## config.mk

```make
export PLATFORM = ihp-sg13g2
export DESIGN_NAME = serial_link_host
export DESIGN_NICKNAME = d
export VERILOG_FILES = /design/src/rtl/serial_link_host.sv
export SDC_FILE = /design/constraint.sdc
export NUM_CORES = 1
export LEC_CHECK = 0
export BUFFER_PORTS_ARGS = -buffer_cell sg13g2_buf_2
export CORE_MARGIN = 35
export CORE_UTILIZATION = 47
export DETAILED_ROUTE_END_ITERATION = 8
export GPL_TIMING_DRIVEN = 0
export PLACE_DENSITY = 0.73
export SETUP_SLACK_MARGIN = 0.4
export SKIP_CTS_REPAIR_TIMING = 1
export SLEW_MARGIN = 40
export SYNTH_ARGS = -nofsm -noshare
export SYNTH_HDL_FRONTEND = slang
export SYNTH_SLANG_ARGS = --single-unit
```

## constraint.sdc

```tcl
create_clock -name clk -period 10.45 [get_ports clk]
set_clock_uncertainty 0.15 [all_clocks]
set_input_delay 1.045 -clock clk [delete_from_list [all_inputs] [get_ports clk]]
set_output_delay 1.045 -clock clk [all_outputs]
set_load 0.01 [all_outputs]
```

## src/rtl/serial_link_host.sv

```systemverilog
// serial_link_host: host end of the single-wire test link.
// Frames 32-bit words onto tx_line, deserialises echoed words from rx_line
// and checks each echo against an in-order FIFO of the words sent.
module serial_link_host #(
    parameter int FIFO_DEPTH = 4,
    parameter int CNT_W      = 16
) (
    input  logic                          clk,
    input  logic                          rst,
    input  logic                          tx_valid,
    input  logic [31:0]                   tx_data,
    output logic                          tx_ready,
    output logic                          tx_line,
    input  logic                          rx_line,
    output logic                          rx_valid,
    output logic [31:0]                   rx_data,
    output logic [$clog2(FIFO_DEPTH):0]   pending,
    output logic [CNT_W-1:0]              match_cnt,
    output logic [7:0]                    err_cnt
);
    localparam int PW = $clog2(FIFO_DEPTH);

    localparam logic [1:0] TX_IDLE  = 2'd0;
    localparam logic [1:0] TX_START = 2'd1;
    localparam logic [1:0] TX_DATA  = 2'd2;
    localparam logic [1:0] TX_GUARD = 2'd3;

    localparam logic [1:0] RX_HUNT  = 2'd0;
    localparam logic [1:0] RX_SHIFT = 2'd1;
    localparam logic [1:0] RX_DONE  = 2'd2;

    logic [1:0]    tx_state;
    logic [31:0]   tx_shift;
    logic [4:0]    tx_bit;
    logic [1:0]    rx_state;
    logic [31:0]   rx_shift;
    logic [4:0]    rx_bit;

    logic [31:0]   mem [FIFO_DEPTH];
    logic [PW-1:0] wr_ptr;
    logic [PW-1:0] rd_ptr;
    logic [PW:0]   count;
    logic          fifo_full;
    logic          fifo_empty;
    logic          push;
    logic          pop;

    assign fifo_full  = (count == (PW+1)'(FIFO_DEPTH));
    assign fifo_empty = (count == '0);
    assign pending    = count;

    // Ready only in IDLE/GUARD with room; forced low while reset is held.
    // Uses pre-pop occupancy, so a pop at full never enables a push that cycle.
    assign tx_ready = !rst && !fifo_full &&
                      ((tx_state == TX_IDLE) || (tx_state == TX_GUARD));
    assign push     = tx_valid && tx_ready;
    assign rx_valid = (rx_state == RX_DONE);
    assign pop      = rx_valid && !fifo_empty;

    // Serial output is decoded from state so reset drops it immediately
    always_comb begin
        tx_line = 1'b0;
        case (tx_state)
            TX_START: tx_line = 1'b1;
            TX_DATA:  tx_line = tx_shift[31];
            default:  tx_line = 1'b0;
        endcase
    end

    // TX framing FSM: start bit, 32 data bits MSB first, guard bit
    always_ff @(posedge clk or posedge rst) begin
        if (rst) begin
            tx_state <= TX_IDLE;
            tx_shift <= '0;
            tx_bit   <= '0;
        end else begin
            case (tx_state)
                TX_IDLE, TX_GUARD: begin
                    if (push) begin
                        tx_shift <= tx_data;
                        tx_state <= TX_START;
                    end else begin
                        tx_state <= TX_IDLE;
                    end
                end
                TX_START: begin
                    tx_bit   <= '0;
                    tx_state <= TX_DATA;
                end
                default: begin
                    tx_shift <= {tx_shift[30:0], 1'b0};
                    tx_bit   <= tx_bit + 5'd1;
                    if (tx_bit == 5'd31) tx_state <= TX_GUARD;
                end
            endcase
        end
    end

    // RX deframing FSM; rx_data loads on the last bit so it is valid in DONE
    always_ff @(posedge clk or posedge rst) begin
        if (rst) begin
            rx_state <= RX_HUNT;
            rx_shift <= '0;
            rx_bit   <= '0;
            rx_data  <= '0;
        end else begin
            case (rx_state)
                RX_HUNT: begin
                    rx_bit <= '0;
                    if (rx_line) rx_state <= RX_SHIFT;
                end
                RX_SHIFT: begin
                    rx_shift <= {rx_shift[30:0], rx_line};
                    rx_bit   <= rx_bit + 5'd1;
                    if (rx_bit == 5'd31) begin
                        rx_data  <= {rx_shift[30:0], rx_line};
                        rx_state <= RX_DONE;
                    end
                end
                default: rx_state <= RX_HUNT;
            endcase
        end
    end

    // Expected-word storage; contents need no reset, pointers qualify them
    always_ff @(posedge clk) begin
        if (push) mem[wr_ptr] <= tx_data;
    end

    // FIFO pointers and occupancy
    always_ff @(posedge clk or posedge rst) begin
        if (rst) begin
            wr_ptr <= '0;
            rd_ptr <= '0;
            count  <= '0;
        end else begin
            if (push) wr_ptr <= wr_ptr + 1'b1;
            if (pop)  rd_ptr <= rd_ptr + 1'b1;
            case ({push, pop})
                2'b10:   count <= count + 1'b1;
                2'b01:   count <= count - 1'b1;
                default: count <= count;
            endcase
        end
    end

    // Echo checker: compare against FIFO head, unsolicited words are errors
    always_ff @(posedge clk or posedge rst) begin
        if (rst) begin
            match_cnt <= '0;
            err_cnt   <= '0;
        end else if (rx_valid) begin
            if (!fifo_empty && (rx_data == mem[rd_ptr])) begin
                if (match_cnt != '1) match_cnt <= match_cnt + 1'b1;
            end else begin
                if (err_cnt != '1) err_cnt <= err_cnt + 1'b1;
            end
        end
    end

endmodule

```

## ihp-sg13g2_excerpts/config.mk

```make
# From ihp-sg13g2/config.mk (excerpt)
# A value set with ?= is a default, which the design's own settings replace.
export DONT_USE_CELLS += \
sg13g2_lgcp_1 \
sg13g2_sighold \
sg13g2_slgcp_1 \
sg13g2_dfrbp_2
export IO_PLACER_V ?= Metal2
export IO_PLACER_H ?= Metal3
export CORE_MARGIN ?= 17.5
export PLACE_DENSITY ?= 0.65
export MIN_ROUTING_LAYER    ?= Metal2
export MAX_ROUTING_LAYER    ?= Metal5
```

## ihp-sg13g2_excerpts/tech.lef

```lef
# From ihp-sg13g2/lef/sg13g2_tech.lef (excerpt)
LAYER Metal1
  TYPE ROUTING ;
  DIRECTION HORIZONTAL ;
  PITCH 0.42 ;
  WIDTH 0.16 ;
END Metal1
LAYER Metal2
  TYPE ROUTING ;
  DIRECTION VERTICAL ;
  PITCH 0.48 ;
  WIDTH 0.20 ;
END Metal2
LAYER Metal3
  TYPE ROUTING ;
  DIRECTION HORIZONTAL ;
  PITCH 0.42 ;
  WIDTH 0.20 ;
END Metal3
LAYER Metal4
  TYPE ROUTING ;
  DIRECTION VERTICAL ;
  PITCH 0.48 ;
  WIDTH 0.20 ;
END Metal4
LAYER Metal5
  TYPE ROUTING ;
  DIRECTION HORIZONTAL ;
  PITCH 0.42 ;
  WIDTH 0.20 ;
END Metal5
# From ihp-sg13g2/lef/sg13g2_stdcell.lef (excerpt)
SITE CoreSite
  CLASS CORE ;
  SIZE 0.48 BY 3.78 ;
END CoreSite
```

## ihp-sg13g2_excerpts/setRC.tcl

```tcl
# From ihp-sg13g2/setRC.tcl (excerpt)
# Resistance in kohm and capacitance in pF, per um of wire. Final timing uses extracted values instead.
set_layer_rc -layer Metal2 -resistance 2.53519E-03 -capacitance 1.69121E-04
set_layer_rc -layer Metal3 -resistance 1.54329E-03 -capacitance 1.82832E-04
set_layer_rc -layer Metal4 -resistance 6.31424E-04 -capacitance 1.66454E-04
set_layer_rc -layer Metal5 -resistance 6.84051E-04 -capacitance 8.57431E-05
set_wire_rc -signal -resistance 2.07259E-03 -capacitance 1.73072E-04
set_wire_rc -clock -resistance 2.48603E-03 -capacitance 1.44812E-04
```

## ihp-sg13g2_excerpts/cells.lib

```liberty
/* Excerpt of the cell library that the flow read, with its values unchanged. It holds, for a
   selection of cell families, the type with the most instances after synthesis of the first run.
   Some cells of the worst setup path after layout of the first run are included. Some of that
   path's arcs have their delay table, in full. The other tables are samples, cut to their first
   index points. Everything else is left out. */
/* ihp-sg13g2/lib/sg13g2_stdcell_typ_1p20V_25C.lib */
library (sg13g2_stdcell_typ_1p20V_25C) {
  delay_model : table_lookup;
  capacitive_load_unit (1,pf);
  leakage_power_unit : "1pW";
  time_unit : "1ns";
  voltage_unit : "1V";
  input_threshold_pct_fall : 50;
  input_threshold_pct_rise : 50;
  nom_temperature : 25;
  nom_voltage : 1.2;
  output_threshold_pct_fall : 50;
  output_threshold_pct_rise : 50;
  slew_lower_threshold_pct_fall : 20;
  slew_lower_threshold_pct_rise : 20;
  slew_upper_threshold_pct_fall : 80;
  slew_upper_threshold_pct_rise : 80;
  operating_conditions (sg13g2_stdcell_typ_1p20V_25C) {
    process : 1;
    temperature : 25;
    voltage : 1.2;
  }
  lu_table_template (TIMING_DELAY_7x7ds1) {
    variable_1 : input_net_transition;
    variable_2 : total_output_net_capacitance;
  }
  power_lut_template (passive_POWER_7x1ds1) {
    variable_1 : input_transition_time;
  }
  cell (sg13g2_a21oi_1) {
    area : 9.072;
    cell_leakage_power : 114.477;
    pin (Y) {
      direction : "output";
      function : "!((A1*A2)+B1)";
      max_capacitance : 0.3;
    }
    pin (A1) {
      direction : "input";
      capacitance : 0.00301392;
      rise_capacitance : 0.00298592;
      fall_capacitance : 0.00304192;
    }
    pin (A2) {
      direction : "input";
      capacitance : 0.00304949;
      rise_capacitance : 0.00309582;
      fall_capacitance : 0.00300316;
    }
    pin (B1) {
      direction : "input";
      capacitance : 0.00287829;
      rise_capacitance : 0.0029488;
      fall_capacitance : 0.00280779;
    }
  }
  cell (sg13g2_buf_2) {
    area : 9.072;
    pin (X) {
      direction : "output";
      function : "A";
      max_capacitance : 0.6;
      timing () {
        related_pin : "A";
        timing_sense : positive_unate;
        timing_type : combinational;
        cell_rise (TIMING_DELAY_7x7ds1) {
          index_1 ("0.0186, 0.0966, 0.174, 0.3294, 0.6408, 1.263, 2.5074");
          index_2 ("0.001, 0.0468, 0.078, 0.1296, 0.216, 0.36, 0.6");
          values ( \
            "0.0560683, 0.126202, 0.169967, 0.241918, 0.362315, 0.562233, 0.895548", \
            "0.0935084, 0.164723, 0.20844, 0.280341, 0.400506, 0.601202, 0.934418", \
            "0.117733, 0.190429, 0.234213, 0.306203, 0.42641, 0.626761, 0.960431", \
            "0.152792, 0.229717, 0.272788, 0.344359, 0.46425, 0.664215, 0.997503", \
            "0.200937, 0.287749, 0.330368, 0.401223, 0.520785, 0.719891, 1.05289", \
            "0.26609, 0.368462, 0.411913, 0.48229, 0.601108, 0.800279, 1.13212", \
            "0.354724, 0.48041, 0.528316, 0.600564, 0.719995, 0.917843, 1.24889" \
          );
        }
      }
    }
    pin (A) {
      direction : "input";
      capacitance : 0.00261926;
      rise_capacitance : 0.002663;
      fall_capacitance : 0.00257552;
    }
  }
  cell (sg13g2_dfrbpq_1) {
    area : 48.9888;
    cell_leakage_power : 510.516;
    pin (Q) {
      direction : "output";
      function : "IQ";
      max_capacitance : 0.3;
    }
    pin (CLK) {
      direction : "input";
      capacitance : 0.00276968;
      rise_capacitance : 0.00296935;
      fall_capacitance : 0.00253673;
      internal_power () {
        rise_power (passive_POWER_7x1ds1) {
          index_1 ("0.0186, 0.0966, 0.174");
          values ( \
            "0.0110468, 0.0106605, 0.0106869" \
          );
        }
      }
    }
    pin (D) {
      direction : "input";
      capacitance : 0.00141962;
      rise_capacitance : 0.00140953;
      fall_capacitance : 0.00142972;
    }
    pin (RESET_B) {
      direction : "input";
      capacitance : 0.00508666;
      rise_capacitance : 0.00509659;
      fall_capacitance : 0.00507838;
    }
    ff (IQ,IQN) {
      clear : "RESET_B'";
      clocked_on : "CLK";
      next_state : "D";
    }
  }
  cell (sg13g2_inv_1) {
    area : 5.4432;
    pin (Y) {
      direction : "output";
      function : "!(A)";
      max_capacitance : 0.3;
      timing () {
        related_pin : "A";
        timing_sense : negative_unate;
        timing_type : combinational;
        cell_rise (TIMING_DELAY_7x7ds1) {
          index_1 ("0.0186, 0.0966, 0.174, 0.3294, 0.6408, 1.263, 2.5074");
          index_2 ("0.001, 0.0234, 0.039, 0.0648, 0.108, 0.18, 0.3");
          values ( \
            "0.0205647, 0.0848969, 0.128137, 0.199515, 0.318905, 0.518173, 0.849492", \
            "0.0398334, 0.127379, 0.172342, 0.243951, 0.363448, 0.563548, 0.894211", \
            "0.0494593, 0.16103, 0.211237, 0.285953, 0.405855, 0.604919, 0.93662", \
            "0.06145, 0.213087, 0.276414, 0.363301, 0.491278, 0.693125, 1.02497", \
            "0.0755205, 0.288689, 0.374069, 0.487653, 0.64212, 0.86334, 1.20383", \
            "0.0904964, 0.386189, 0.508826, 0.663145, 0.869187, 1.1435, 1.52963", \
            "0.103076, 0.507299, 0.680755, 0.904929, 1.19043, 1.56201, 2.05537" \
          );
        }
      }
    }
    pin (A) {
      direction : "input";
      capacitance : 0.00286745;
      rise_capacitance : 0.0029192;
      fall_capacitance : 0.00281571;
    }
  }
  cell (sg13g2_mux2_1) {
    area : 18.144;
    cell_leakage_power : 246.339;
    pin (X) {
      direction : "output";
      function : "(!S*A0)+(S*A1)";
      max_capacitance : 0.3;
    }
    pin (A0) {
      direction : "input";
      capacitance : 0.00278055;
      rise_capacitance : 0.00282301;
      fall_capacitance : 0.00273808;
    }
    pin (A1) {
      direction : "input";
      capacitance : 0.00288461;
      rise_capacitance : 0.0029269;
      fall_capacitance : 0.00284232;
    }
    pin (S) {
      direction : "input";
      capacitance : 0.00505031;
      rise_capacitance : 0.00509659;
      fall_capacitance : 0.00500403;
    }
  }
  cell (sg13g2_nor2_1) {
    area : 7.2576;
    cell_leakage_power : 82.9235;
    pin (Y) {
      direction : "output";
      function : "!(A+B)";
      max_capacitance : 0.3;
      timing () {
        related_pin : "B";
        timing_sense : negative_unate;
        timing_type : combinational;
        cell_rise (TIMING_DELAY_7x7ds1) {
          index_1 ("0.0186, 0.0966, 0.174, 0.3294, 0.6408, 1.263, 2.5074");
          index_2 ("0.001, 0.0234, 0.039, 0.0648, 0.108, 0.18, 0.3");
          values ( \
            "0.0354437, 0.167884, 0.257977, 0.406183, 0.654438, 1.06774, 1.75696", \
            "0.0583183, 0.203188, 0.293381, 0.442158, 0.690831, 1.10461, 1.79402", \
            "0.0706742, 0.236449, 0.327929, 0.476635, 0.725244, 1.14, 1.82824", \
            "0.0875366, 0.294866, 0.395804, 0.54924, 0.798443, 1.21217, 1.90141", \
            "0.110238, 0.382659, 0.507416, 0.682432, 0.944948, 1.36212, 2.05097", \
            "0.139966, 0.503209, 0.664244, 0.885028, 1.19355, 1.64636, 2.34522", \
            "0.178398, 0.659607, 0.878351, 1.16965, 1.5666, 2.11326, 2.89652" \
          );
        }
      }
    }
    pin (A) {
      direction : "input";
      capacitance : 0.00304068;
      rise_capacitance : 0.00301218;
      fall_capacitance : 0.00306918;
    }
    pin (B) {
      direction : "input";
      capacitance : 0.00291906;
      rise_capacitance : 0.00299277;
      fall_capacitance : 0.00284534;
    }
  }
}
```

* After elaboration in Yosys (flattened, before gate mapping)
Memory sizes are Yosys's and may differ from the RTL's.
Index checks and enable logic that the tools add are counted.
** Storage, ports and cells
- Register bits after elaboration :: 140
- Logic and storage cells :: 74
- Input port bits :: 36
- Memories :: 1
- Memory bits (writable) :: 128
** Memory list
- mem :: depth 4, bits a word 32, rd ports 1, clocked after memory_dff 0, wr ports 1, line 39 : logic [31:0] mem [FIFO_DEPTH];
** Operators by class
- Muxes and demuxes :: 14
- Reductions and logical operators :: 21
- Equal/unequal tests :: 16
- Add/subtract/negate cells :: 8
- Bitwise gates (word level) :: 2
** Operator list (number)
- one-hot mux 32 bit (2 select lines) :: 1
- equality test 32 bit :: 1
- two-way mux 32 bit :: 1
- one-hot mux 5 bit (2 select lines) :: 2
- adder 16 x 1 -> 16 bit, second input constant :: 1
- != test 16 bit, second input constant :: 1
- adder 5 x 1 -> 5 bit, second input constant :: 2
- equality test 5 bit, second input constant :: 2
- adder 8 x 1 -> 8 bit, second input constant :: 1
- equality test 2 bit, second input constant :: 4
- != test 8 bit, second input constant :: 1
- one-hot mux 2 bit (2 select lines) :: 2
- equality test 2 x 1 -> 1 bit, second input constant :: 3
- two-way mux 2 bit :: 3
- != test 2 bit, second input constant :: 3
- one-hot mux 3 bit (2 select lines) :: 1
- AND reduction 2 bit :: 3
- AND reduction 3 bit :: 2
- logical AND 1 bit :: 5
- adder 2 x 1 -> 2 bit, second input constant :: 2
- zero test 2 bit :: 2
- nonzero test 2 bit :: 2
- adder 3 x 1 -> 3 bit, second input constant :: 1
- equality test 3 bit, second input constant :: 1
- other kinds (9) :: 14

* Longest topological paths before layout
Gate-level depths: netlist of the first run.
- Depth after elaboration :: 7
- Mapped depth :: 13
- Mapped depth without buffers :: 7

* Worst setup path after synthesis of the first run
OpenSTA, ideal clock, no wires.
- Kind :: in2out
- Start point :: in rst
- End point :: out tx_ready
- Data arrival time :: 3.427 ns
- Stages on the path :: 3
- Required time :: 9.255 ns
- Path buffers :: 0
- Setup slack :: 5.828 ns
- Cells stage by stage :: inv_1 o21ai_1 nor2_1
** Between the ends
- Cells in the longest elaborated chain, start to end :: 3
** Ends and longest elaborated chain
- start, declared :: line 9 : input logic rst,
- zero test 1 bit (no source line)
- logical AND 1 bit (2 in series) :: line 54 : assign tx_ready = !rst && !fifo_full &&
- end, declared :: line 12 : output logic tx_ready,
Every way passes these cells.

* Final worst setup path of the first run
Ends and elaborated chain as after synthesis.

* Use of the excerpt's cells after synthesis of the first run
** Cells by type
- dfrbpq_1 :: number 268, area 13129.0 um2
- mux2_1 :: number 206, area 3737.7 um2
- a21oi_1 :: number 76, area 689.5 um2
- nor2_1 :: number 51, area 370.1 um2
- buf_2 :: number 24, area 217.7 um2
- inv_1 :: number 24, area 130.6 um2
- other types (29) :: number 401, area 5007.5 um2
- all cells :: number 1050, area 23282.2 um2

* Slew, load and delay along the final worst setup path of the first run
Extracted parasitics: loads include the wires, and delays are computed at the effective capacitance, not at the whole load.
** Launch
- Kind :: in2out
- Arrival at the input port :: 1.0450 ns
** Arc by arc
- buf_2 :: pins A -> X, edges fall -> fall, wire delay to the input 0.0001 ns, slew at the input 0.0001 ns, fanout 1, output load 0.0034 pF, cell delay 0.0557 ns, output arrival 1.1007 ns
- inv_1 :: pins A -> Y, edges fall -> rise, wire delay to the input 0.0000 ns, slew at the input 0.0185 ns, fanout 1, output load 0.0048 pF, cell delay 0.0313 ns, output arrival 1.1320 ns
- buf_1 :: pins A -> X, edges rise -> rise, wire delay to the input 0.0001 ns, slew at the input 0.0264 ns, fanout 5, output load 0.0656 pF, cell delay 0.2346 ns, output arrival 1.3667 ns
- buf_1 :: pins A -> X, edges rise -> rise, wire delay to the input 0.0022 ns, slew at the input 0.2712 ns, fanout 8, output load 0.0542 pF, cell delay 0.2756 ns, output arrival 1.6444 ns
- buf_1 :: pins A -> X, edges rise -> rise, wire delay to the input 0.0003 ns, slew at the input 0.2258 ns, fanout 8, output load 0.0526 pF, cell delay 0.2626 ns, output arrival 1.9073 ns
- o21ai_1 :: pins B1 -> Y, edges rise -> fall, wire delay to the input 0.0004 ns, slew at the input 0.2190 ns, fanout 1, output load 0.0036 pF, cell delay 0.0836 ns, output arrival 1.9914 ns
- nor2_1 :: pins B -> Y, edges fall -> rise, wire delay to the input 0.0000 ns, slew at the input 0.0649 ns, fanout 3, output load 0.0099 pF, cell delay 0.1045 ns, output arrival 2.0959 ns
- buf_2 :: pins A -> X, edges rise -> rise, wire delay to the input 0.0000 ns, slew at the input 0.1022 ns, fanout 1, output load 0.0169 pF, cell delay 0.1198 ns, output arrival 2.2158 ns
** End of the path
- Data arrival time :: 2.2162 ns
- Required time :: 9.2550 ns
- Setup slack :: 7.0388 ns

==> results summary, run 1 <==
The flow ran to the end, and the final reports show no timing, DRC or antenna violations. The worst-case IR drop observed on VDD is 1.92 mV. The initial antenna violation count came to 0.

The global-route usage over all layers is 0.0726. The startpoint kind of the worst setup timing path is an input pin. The final layout contains routed wiring with a total length of 48.2 mm. The Metal2 wire length came out at 24.9 mm. The number of top-level pins came out at 98.

Setup repair after global routing left no endpoint under its margin. The required time of the critical path is 9.26 ns. The pin count of the biggest net entering global routing is 9. The register bit count reported by yosys came out at 268. Derived from the worst setup path, the maximum achievable clock frequency is 0.293 GHz. The layout overhead on the synthesized area is 19.1%. In the layout the commonest cells are 268 x sg13g2_dfrbpq_1, 206 x sg13g2_mux2_1, 128 x sg13g2_tiehi, 121 x sg13g2_buf_2, 113 x sg13g2_buf_1. In this run the critical register-to-register path is launched from rd_ptr[1]. The clock sink count is 268.

The total number of vias is 8745. The area share of the leading cell type in the synthesized netlist came out at 0.564. The number of distinct library cell variants in the gate-level netlist after synthesis is 35.

The number of routed nets with antenna violations came out at 0. For this design the ratio of total power to cell area is 138 nW/um2. The number of antenna diodes came out at 0. The total instance count after detailed placement is 1357. The leading cell type in the layout, fill and taps excluded is sg13g2_dfrbpq_1. The cell that appears most often on the critical path is sg13g2_buf_1. TritonCTS built the clock tree. The initial utilization of the core area, before any placement, comes to 0.478. After detailed routing, the average wire length per cell comes to 34.3 um. The signal on the critical path passes through buf_2, inv_1, buf_1, buf_1, buf_1, o21ai_1, nor2_1, buf_2. The worst-skew pair later-pin latency came out at 0.30 ns. Before antenna repair, the detailed router went through 7 iterations. Summed over all layers, the global routing overflow is 0. The tree is rooted in a sg13g2_buf_8. By startpoint and endpoint, the worst setup path is classified as input pin to primary output. The number of rows in the core area came out at 58. The transition at the pin with the smallest max-transition slack came out at 0.516 ns. The number of design-rule violations left by the first detailed-router iteration is 349. Detailed routing placed a total of 977 um of wire on Metal4.

The slowest stage of the critical path is the sg13g2_buf_1 cell. The worst setup path is captured at a primary output. Synthesis produced a netlist whose cell count is 1050.

The number of H-tree branching levels is 3. The via count of the first global-routing pass is 9296. The mean instance size in the synthesized netlist is 22.2 um2. The placeable core area came out at 48700 um2. The highest cell delay on the worst timing path came out at 0.28 ns. Grouping stages by cell kind, the critical path spends the most delay in buffers and inverters. The net count of the finished layout is 1438. The floorplan die area is 85600 um2. The number of buffers added by the clock tree synthesis step is 43. For this run, the number of Yosys warnings is 1. Adding up every negative setup slack in the final design gives 0 ns. The type of the worst min-delay path is flop to flop. Of the synthesized area, sequential elements account for 0.564. The ratio of routed vias to standard cells came out at 6.22. The floorplan die height came out at 293 um. The number of max-fanout violations in the final report came out at 0. The width of the chip came out at 293 um.

The HPWL after detailed placement is 37.9 mm. The max-slew violation total from the final report came to 0. Clock-pin slew was measured on the worst setup and hold paths at 0.02 ns. The number of buffers and inverters on the critical path is 6. By area the synthesized netlist is led by sg13g2_dfrbpq_1 56%, sg13g2_mux2_1 16%, sg13g2_mux4_1 3.9%. The count of buffers from port buffering is 97.

Of all cell types, the one taking the most synthesized area is sg13g2_dfrbpq_1. The maximum clock insertion buffer count is 3. For this design the static power due to leakage is 1.53 uW. The final setup violation count came out at 0.

The hold violation total from the final report came out at 0. The max-capacitance violation count is 0. The number of DRC violations after detailed routing is 0. The filler-free cell count of the finished design is 1407.

The critical-path maximum fanout is 8. The routed design could run at a clock period as short as 3.41 ns. The number of tap cells inserted is 0. The worst pin sits at a relative slew slack of 0.794. The final critical-path share of the clock period came out at 0.326. The netlist area before placement came out at 23300 um2.

In the final layout, the share of cells above drive strength 1 is 0.141. For the worst setup path, the data arrival time is 2.22 ns. The wire length on Metal3 is 22.3 mm. The global placement routability congestion is 0.518. The startpoint identified for the worst hold timing path is match_cnt[12].

The first global-routing pass estimated 70.8 mm of wire. The most critical setup path has its startpoint at rst.
worst register-to-register path: cells and delay by family (launching register included):
family        cells  stage delay [ns]
buf+inv           9             1.61
simple gates      4             0.72
mux               1             0.23
xor+xnor          2             0.22
flops             1             0.18
logic make-up after synthesis:
| group | Yosys count | synth area share |
|---|---|---|
| DFF | 268 | 0.564 |
| xor gates and xnor gates | 43 | 0.0268 |
| and+or+nand+nor | 268 | 0.105 |
| muxes | 230 | 0.200 |
| other | 1 | 0.000312 |
| AOI/OAI and AO/OA | 139 | 0.0570 |
| buffers and inverters | 101 | 0.0475 |
routing by layer:
| layer | part of all wire | GRT usage | up-vias |
|---|---|---|---|
| Metal5 | 0 | 0 | - |
| Metal4 | 0.020 | 0 | 0 |
| Metal3 | 0.46 | 0.120 | 138 |
| Metal2 | 0.52 | 0.175 | 4073 |
| Metal1 | - | - | 4534 |
state kept, by name, summed over array words and instances, names as in the netlist, 3 cells and up:
register / count
mem: 128
rx_data: 32
tx_shift: 32
rx_shift: 31
match_cnt: 16
err_cnt: 8
rx_bit: 5
tx_bit: 5
pending: 3
layout make-up:
cell class              instances  area, um2
fillers                      2407      21000
flip-flops and latches        268      13100
multi-input cells             680       9040
clock buffers                  49       2030
repair buffers                180       1480
plain buffers                  76        969
tie cells                     128        929
inverters                      25        138
clock inverters                 1       10.9
worst paths after layout:
| check | end | slack, ns | cells after the start |
|---|---|---|---|
| setup / recovery | tx_ready | 7.04 | 8 |
| hold / removal | match_cnt[12] | 0.14 | 1 |
| setup reg to reg | match_cnt[5] | 7.20 | 16 |
| hold reg to reg | match_cnt[12] | 0.14 | 1 |
| max in group asynchronous | match_cnt[5] | 8.02 | 7 |
| min in group asynchronous | rx_data[7] | 1.26 | 4 |
stage by stage:
step | hold WS (ns) | power (uW) | util | cell area (um2) | setup WS (ns)
after global routing | 0.158 | 3970 | 0.569 | 27700 | 6.87
after detailed placement | 0.135 | 2910 | 0.527 | 25700 | 6.72
after CTS | 0.142 | 3830 | 0.569 | 27700 | 6.96
after global placement | 0.129 | 2860 | 0.515 | 25100 | 4.81
after floorplan | 0.113 | 2650 | - | 24200 | 5.83
final | 0.138 | 3830 | 0.569 | 27700 | 7.04
power by group:
part | total [uW] | switching, uW | internal (uW)
clock network | 925 | 307 | 618
logic | 780 | 363 | 417
registers | 2120 | 168 | 1950
total | 3830 | 837 | 2990
Yosys cell counts:
cell and n:
sg13g2_dfrbpq_1 268, sg13g2_mux2_1 206, sg13g2_a21oi_1 76, sg13g2_nor2_1 51, sg13g2_o21ai_1 44, sg13g2_and2_1 41, sg13g2_nand2_1 39, sg13g2_xnor2_1 36
sg13g2_buf_1 30, sg13g2_nand3_1 27, sg13g2_nand4_1 27, sg13g2_nand2b_1 25, sg13g2_buf_2 24, sg13g2_inv_1 24, sg13g2_mux4_1 24, sg13g2_nor2b_1 13
sg13g2_nor3_1 13, sg13g2_buf_8 10, sg13g2_a21o_1 9, sg13g2_buf_4 8, sg13g2_xor2_1 7, sg13g2_a22oi_1 6, sg13g2_and3_1 6, sg13g2_nand3b_1 6
sg13g2_or3_1 5, sg13g2_a221oi_1 4, sg13g2_and4_1 4, sg13g2_buf_16 4, sg13g2_nor4_1 4, sg13g2_or2_1 3, sg13g2_nor3_2 2, sg13g2_inv_2 1
sg13g2_nor2_2 1, sg13g2_nor4_2 1, sg13g2_tiehi 1
(Power assumes the default switching activity.)
==> run 2: changes to the inputs <==
- clock period: 10.45 -> 3.4 ns (I/O delays scaled with it)
==> run 2 against run 1 <==
Effect of this change:
- final area is essentially flat
- global-route usage grew 0.10 points
- combinational power grew to 3.1 times the previous value
- sequential cell count is the same
- sequential share of layout area is essentially flat
- sequential power grew to 3.1 times the previous value
- core utilization is essentially flat
- cell count is essentially flat
- non-clock buffer count shrank 1
- die area is the same
- clock power grew to 3.1 times the previous value
- largest power group unchanged
==> results summary, run 2 (same netlist as run 1, synthesis figures left out) <==
The run finished with clean final reports. The width of the chip is 293 um (unchanged). In the layout the commonest cells are 268 x sg13g2_dfrbpq_1, 206 x sg13g2_mux2_1, 134 x sg13g2_buf_2, 128 x sg13g2_tiehi, 99 x sg13g2_buf_1. The transition at the pin with the smallest max-transition slack came out at 0.333 ns (-0.183 ns). In the finished design, the share of the clock period the worst path needs comes to 0.829. The required time of the critical path came out at 3.44 ns (-5.82 ns).

The worst slack on hold paths is 0.0843 ns (-0.0535 ns). The number of DRC violations after detailed routing came out at 0 (unchanged). The via count of the first global-routing pass came out at 9370 (+0.80%). Leaving out fill and tap cells, the most frequent cell in the layout is sg13g2_dfrbpq_1. The final setup violation count was 0 (unchanged).

The time the final worst path needs with I/O delays and setup came out at 2.82 ns. The buffer and inverter count on the worst path is 8 (+2). The slowest stage of the critical path is the sg13g2_mux4_1 cell. The wire length reported by the detailed router came to 48.6 mm (+0.71%).

The min-delay analysis places its worst path in the category input pin to flop. The fraction of final layout cells sized beyond drive strength 1 is 0.151 (+0.0108). The setup slack after layout came to 0.580 ns (-6.46 ns). The starting density of the core is 0.478 (unchanged). The net count reported at finish is 1437 (-0.070%).

The largest registers in the layout are mem x128, rx_data x32, tx_shift x32. The max-slew violation total from the final report came out at 0 (unchanged). The root buffer selected by CTS is sg13g2_buf_8.

The ratio of routed vias to standard cells came to 6.34 (+2.0%). Based on the critical path, the design can be clocked at up to 0.355 GHz. The number of routed nets with antenna violations came to 0 (unchanged).

The count of buffers from port buffering was 97 (unchanged). TritonCTS built the clock tree. The number of buffers added by the clock tree synthesis step came out at 43 (unchanged). The maximum clock insertion buffer count came out at 3 (unchanged). The layout overhead on the synthesized area came out at 19.2% (about the same).

The floorplan die height is 293 um (unchanged). The total power after layout is 11800 uW (+210%). The total number of vias came out at 8916 (+2.0%). The number of design-rule violations left by the first detailed-router iteration is 407 (+17%).

The number of top-level pins came to 98 (unchanged). The global-route usage over all layers came out at 0.0736 (+0.00104). mem holds more flip-flops than any other register. The aggregate negative setup slack came out at 0 ns (unchanged).

The relative slew slack came out at 0.867 (+0.0730). The critical-path maximum fanout is 8 (unchanged). The pin count of the biggest net entering global routing came to 9 (unchanged).

The per-cell routed wire length was 34.5 um (+0.79%). The register-to-register path setup slack is 0.58 ns (-6.62 ns). The most numerous cell type found on the critical path is sg13g2_buf_16.

Walking the worst path, the cells encountered are buf_16, buf_16, buf_2, mux4_1, xnor2_1, nand4_1, nor4_2, and4_1, buf_8, buf_16, buf_1, buf_2, buf_1, a21o_1, o21ai_1. The total global routing overflow is 0 (unchanged). The leakage component of the power came to 1.51 uW (-1.0%).

The category of cells accounting for the largest share of critical-path delay is buffers and inverters. The logic depth of the worst register-to-register path is 15 (-1). The number of tap cells inserted came to 0 (unchanged). The global-route wire length before repair came to 72.1 mm (+1.8%).

The number of rows in the core area came out at 58 (unchanged). The worst slack at placement came out at 0.101 ns (-6.62 ns). The startpoint identified for the worst hold timing path is tx_data[0]. The maximum resistive drop on vdd was 5.00 mV (+160%). The startpoint kind of the worst setup timing path is a flop. The post-layout utilization of the core came to 0.569 (about the same). The max-capacitance violation count is 0 (unchanged). The placeable core area is 48700 um2 (unchanged). The hold violation total from the final report came out at 0 (unchanged). By startpoint and endpoint, the worst setup path is classified as flop to flop.

The critical register-to-register path endpoint is err_cnt[1]. Setup repair after global routing left no endpoint under its margin. The global placement routability congestion is 0.515 (-0.56%).

The number of max-fanout violations in the final report is 0 (unchanged). The clock transition at the register clock pins on the worst setup and hold paths after CTS came to 0.03 ns (about the same). The power density normalized to cell area came out at 425 nW/um2 (+210%). The number of flip-flops under the largest register name is 128 (unchanged). The clock sink count is 268 (unchanged). The highest cell delay on the worst timing path was 0.36 ns (+0.08 ns). The data arrival time of the critical path is 2.86 ns (+0.64 ns). The number of H-tree branching levels is 3 (unchanged). The number of antenna diodes is 0 (unchanged). The endpoint of the worst hold path is tx_shift[0].

The initial antenna violation count is 0 (unchanged). The startpoint identified for the worst register-to-register timing path is rd_ptr[0]. The first-pass detailed-route iteration total was 4 (-3).

The capturing element type of the critical path is a flop. The post-DP HPWL came out at 38.0 mm (+0.33%). The worst-skew pair later-pin latency came out at 0.31 ns (about the same).

The number of cells on the worst hold path came to 3 (+2). The floorplan die area is 85600 um2 (unchanged).
==> run 2: cell count changes in the layout (fill, tap and decap cells not counted) <==
cell	delta
sg13g2_buf_2	+13
sg13g2_buf_1	-14
sg13g2_inv_2	+1
sg13g2_inv_1	-1
sg13g2_nor2_1	-1
sg13g2_nor2_2	+1
==> run 2: how the worst max path moves through the flow <==
stage                    from      endpoint  slack (ns)  depth (start not counted)
floorplan                 rst    mem[1][18]        0.70                          9
global placement          rst    mem[0][15]        0.05                          9
detailed placement  rd_ptr[1]  match_cnt[4]        0.10                         17
CTS                 rd_ptr[1]  match_cnt[4]        0.09                         17
global route        rd_ptr[0]    err_cnt[1]        0.40                         15
finish              rd_ptr[0]    err_cnt[1]        0.58                         15
==> run 2: stage by stage <==
stage	area (um2)	cells
after floorplan	24200	1177
after global placement	25100	1274
after detailed placement	25700	1355
after CTS	27700	1405
after global routing	27700	1406
final	27700	1406
==> run 2: where the power goes <==
part | switching (uW) | internal, uW | total, uW
registers | 526 | 6010 | 6530
logic | 1120 | 1290 | 2410
clock network | 955 | 1900 | 2850
==> run 2: area by class of cell <==
class	instances	area (um2)
clock buffers	49	2030
clock inverters	1	10.9
plain buffers	76	969
fillers	2474	21000
repair buffers	179	1500
tie cells	128	929
multi-input cells	680	9040
flip-flops and latches	268	13100
inverters	25	140
==> run 2: metal layers <==
layer   wire length, um  GRT usage  vias to the layer above
Metal5                1          0                        -
Metal4             1160    0.00213                        2
Metal3            22500      0.123                      179
Metal2            24900      0.174                     4206
Metal1                -          -                     4529
==> run 2: tightest hold or removal path: cells and delay by family <==
kind,cells,cell delay (ns)
buf+inv,2,0.12
compound gates,1,0.05
==> run 3: changes to the inputs <==
- ABC_AREA: unset -> 1
- clock period: 3.4 -> 2.95 ns (I/O delays scaled with it)
==> run 3 against run 2 <==
Effect of this change:
- die area is 0.85% higher
- global-route usage rose by 1.0 points
- cell count up 36%
- largest power group unchanged
==> results summary, run 3 <==
The number of rows in the core area is 58 (unchanged). The total power after layout came out at 13300 uW (+12%). The floorplan die area is 86300 um2 (+0.85%).

The aggregate negative setup slack is 0 ns (unchanged). The via count of the first global-routing pass is 11300 (+20%). Leaving out fill and tap cells, the most frequent cell in the layout is sg13g2_nand2_1. The net count reported at finish came out at 1945 (+35%). The number of H-tree branching levels came out at 3 (unchanged). The leakage component of the power is 1.46 uW (-3.0%). The maximum resistive drop on vdd came to 15.0 mV (+200%). The number of tap cells inserted is 0 (unchanged).

The area of the multi-input gates came out at 9050 um2 (about the same). The required time of the critical path came out at 2.99 ns (-0.45 ns). The total global routing overflow is 0 (unchanged). The top cell type by total area after synthesis is sg13g2_dfrbpq_1.

The type of the worst setup path is flop to flop. The part of the Yosys area used for sequential elements is 0.558 (-0.00626). The ratio of routed vias to standard cells is 5.99 (-5.5%). The clock sink count came to 268 (unchanged). Counting flops per register, the top entry is mem. The global-route wire length before repair came out at 83.1 mm (+15%).

The post-layout utilization of the core came out at 0.577 (+0.00754). The number of top-level pins came to 98 (unchanged). In the final layout, the registers with the most flip-flops are mem x128, rx_data x32, tx_shift x32. The data arrival time of the critical path is 2.48 ns (-0.38 ns).

The number of flip-flops under the largest register name came to 128 (unchanged). The flip-flop cell with the highest count after synthesis is sg13g2_dfrbpq_1. The critical-path maximum fanout is 8 (unchanged). The initial antenna violation count was 0 (unchanged).

The relative slew slack was 0.786 (-0.0809). The post-DP HPWL is 44.3 mm (+17%). The power density normalized to cell area was 469 nW/um2 (+10%). The floorplan die height is 294 um (+0.43%). The filler-free cell count of the finished design is 1914 (+36%).

The register bit count reported by yosys came out at 268 (unchanged). The global placement routability congestion came to 0.515 (about the same). The starting density of the core is 0.480 (+0.00225). The fraction of final layout cells sized beyond drive strength 1 is 0.120 (-0.0313). The transition at the pin with the smallest max-transition slack came out at 0.536 ns (+0.203 ns). The count of mapped cells out of synthesis came out at 1529 (+46%). The number of max-fanout violations in the final report is 0 (unchanged).

The number of distinct library cell variants in the gate-level netlist after synthesis was 29 (-17%). The number of buffers added by the clock tree synthesis step came out at 43 (unchanged). The sequential cell area came out at 13100 um2 (unchanged). The netlist area before placement is 23500 um2 (+1.1%). The final setup violation count came out at 0 (unchanged). The cell with the most instances after synthesis is sg13g2_nand2_1. The total instance count after detailed placement came out at 1854 (+37%). The number of routed nets with antenna violations is 0 (unchanged).

The count of buffers from port buffering is 97 (unchanged). The number of design-rule violations left by the first detailed-router iteration was 684 (+68%). The maximum clock insertion buffer count is 3 (unchanged). The global-route usage over all layers is 0.0841 (+0.0105). In this run the worst hold path is classified as input pin to flop.

The number of warnings issued by yosys was 1 (unchanged). The time the final worst path needs with I/O delays and setup is 2.44 ns (-0.380 ns). The max-capacitance violation count came to 0 (unchanged).

The first-pass detailed-route iteration total is 5 (+1). The worst setup path is launched from a flop. The max-slew violation total from the final report came out at 0 (unchanged). The highest clock rate came out at 0.410 GHz (+16%). The hold violation total from the final report was 0 (unchanged). Setup repair after global routing left no endpoint under its margin.

The worst slack at placement is 0.00290 ns (-0.0982 ns). The wire length reported by the detailed router is 56.5 mm (+16%). The area share of the leading cell type in the synthesized netlist came out at 0.558 (-0.00626). By count the netlist is led by 437 x sg13g2_nand2_1, 268 x sg13g2_dfrbpq_1, 207 x sg13g2_o21ai_1. The placeable core area is 49000 um2 (+0.65%).

The flow ran to the end, and the final reports show no timing, DRC or antenna violations. The worst-skew pair later-pin latency is 0.31 ns (about the same). Leaving out fill and tap cells, the most frequent cells in the layout are 436 x sg13g2_nand2_1, 268 x sg13g2_dfrbpq_1, 207 x sg13g2_o21ai_1, 143 x sg13g2_buf_1, 133 x sg13g2_buf_2. The layout overhead on the synthesized area came out at 20.2%. The total number of vias came out at 11500 (+29%). In the post-synthesis netlist, the biggest area contributors are sg13g2_dfrbpq_1 56%, sg13g2_nand2_1 13%, sg13g2_o21ai_1 8.0%. STA classifies the critical path endpoint as a flop. The layout filler cell count is 2632 (+6.4%).

The setup slack after layout is 0.511 ns (-0.0695 ns). The number of antenna diodes came out at 0 (unchanged). The pin count of the biggest net entering global routing came out at 9 (unchanged). The per-cell routed wire length came to 29.5 um (-15%). The mean instance size in the synthesized netlist is 15.4 um2 (-31%). TritonCTS built the clock tree. The number of DRC violations after detailed routing is 0 (unchanged).

The root buffer cell chosen for the clock tree is sg13g2_buf_8. The clock transition at the register clock pins on the worst setup and hold paths after CTS was 0.03 ns (about the same). The final critical-path share of the clock period is 0.827 (-0.00248). The width of the chip is 294 um (+0.43%).
[run 3: cell count changes in the layout (fill, tap and decap cells not counted), moves of 22 or more]
cell / change
sg13g2_and2_1: -38
sg13g2_buf_1: +44
sg13g2_inv_1: +84
sg13g2_mux2_1: -192
sg13g2_mux4_1: -24
sg13g2_nand2_1: +397
sg13g2_nand2_2: +23
sg13g2_nand3_1: +87
sg13g2_nand4_1: -22
sg13g2_nor2_1: +74
sg13g2_o21ai_1: +163
[run 3: final cells by class]
class,instances,area share
plain buffers,84,0.0272
multi-input cells,1066,0.320
repair buffers,208,0.0627
tie cells,128,0.0328
inverters,110,0.0215
flip-flops and latches,268,0.464
clock buffers,49,0.0716
clock inverters,1,0.000385
[run 3: cell families (layout without fill, tap and decap cells)]
| family | Yosys count | in the layout | synth area share |
|---|---|---|---|
| xor gates and xnor gates | 27 | 27 | 0.0166 |
| muxes | 14 | 14 | 0.0108 |
| AOI/OAI and AO/OA | 280 | 280 | 0.108 |
| and+or+nand+nor | 745 | 745 | 0.248 |
| DFF | 268 | 268 | 0.558 |
| buffers and inverters | 194 | 452 | 0.0582 |
| other | 1 | 128 | 0.000308 |
[run 3: path summary, 6_finish.rpt]
path / startpoint / slack, ns / endpoint / cells past startpoint
worst max-delay path: rd_ptr[0] / 0.51 / match_cnt[2] / 20
worst min-delay path: rx_line / 0.07 / rx_shift[0] / 3
worst max register to register: rd_ptr[0] / 0.51 / match_cnt[2] / 20
worst min register to register: rx_shift[9] / 0.14 / rx_shift[10] / 2
max in group asynchronous: rst / 1.61 / tx_shift[5] / 6
min in group asynchronous: rst / 0.30 / tx_shift[28] / 3
[run 3: per-layer routing]
metal	vias to the layer above	wire length [um]	track usage
Metal1	5783	-	-
Metal2	5295	27500	0.202
Metal3	386	25800	0.138
Metal4	4	3230	0.00287
Metal5	-	12	0
[run 3: where the power goes]
| group | total (uW) | internal (uW) | switching [uW] |
|---|---|---|---|
| registers | 7180 | 6710 | 477 |
| logic | 2770 | 1030 | 1750 |
| clock network | 3300 | 2190 | 1110 |
[run 3: critical path, stage by stage, from the launching register on]
cell,delay [ns]
sg13g2_dfrbpq_1,0.18
sg13g2_buf_8,0.09
sg13g2_buf_8,0.08
sg13g2_buf_4,0.11
sg13g2_buf_2,0.11
sg13g2_buf_2,0.14
sg13g2_nand2_1,0.05
sg13g2_nand3_1,0.15
sg13g2_nand3_1,0.14
sg13g2_nand2_1,0.08
sg13g2_nor2_1,0.07
sg13g2_nand3_1,0.13
sg13g2_nor2_1,0.09
sg13g2_nand2_1,0.08
sg13g2_nor3_2,0.12
sg13g2_buf_8,0.11
sg13g2_nand2_2,0.10
sg13g2_buf_16,0.10
sg13g2_buf_2,0.14
sg13g2_nand2_2,0.05
sg13g2_nand2_2,0.04
[run 3: stage by stage]
step                      hold WS, ns  instance area (um2)
final                          0.0727                28300
after global routing           0.0707                28300
after CTS                      0.0458                28100
after detailed placement        0.130                26100
after global placement          0.124                25300
after floorplan                 0.116                24500
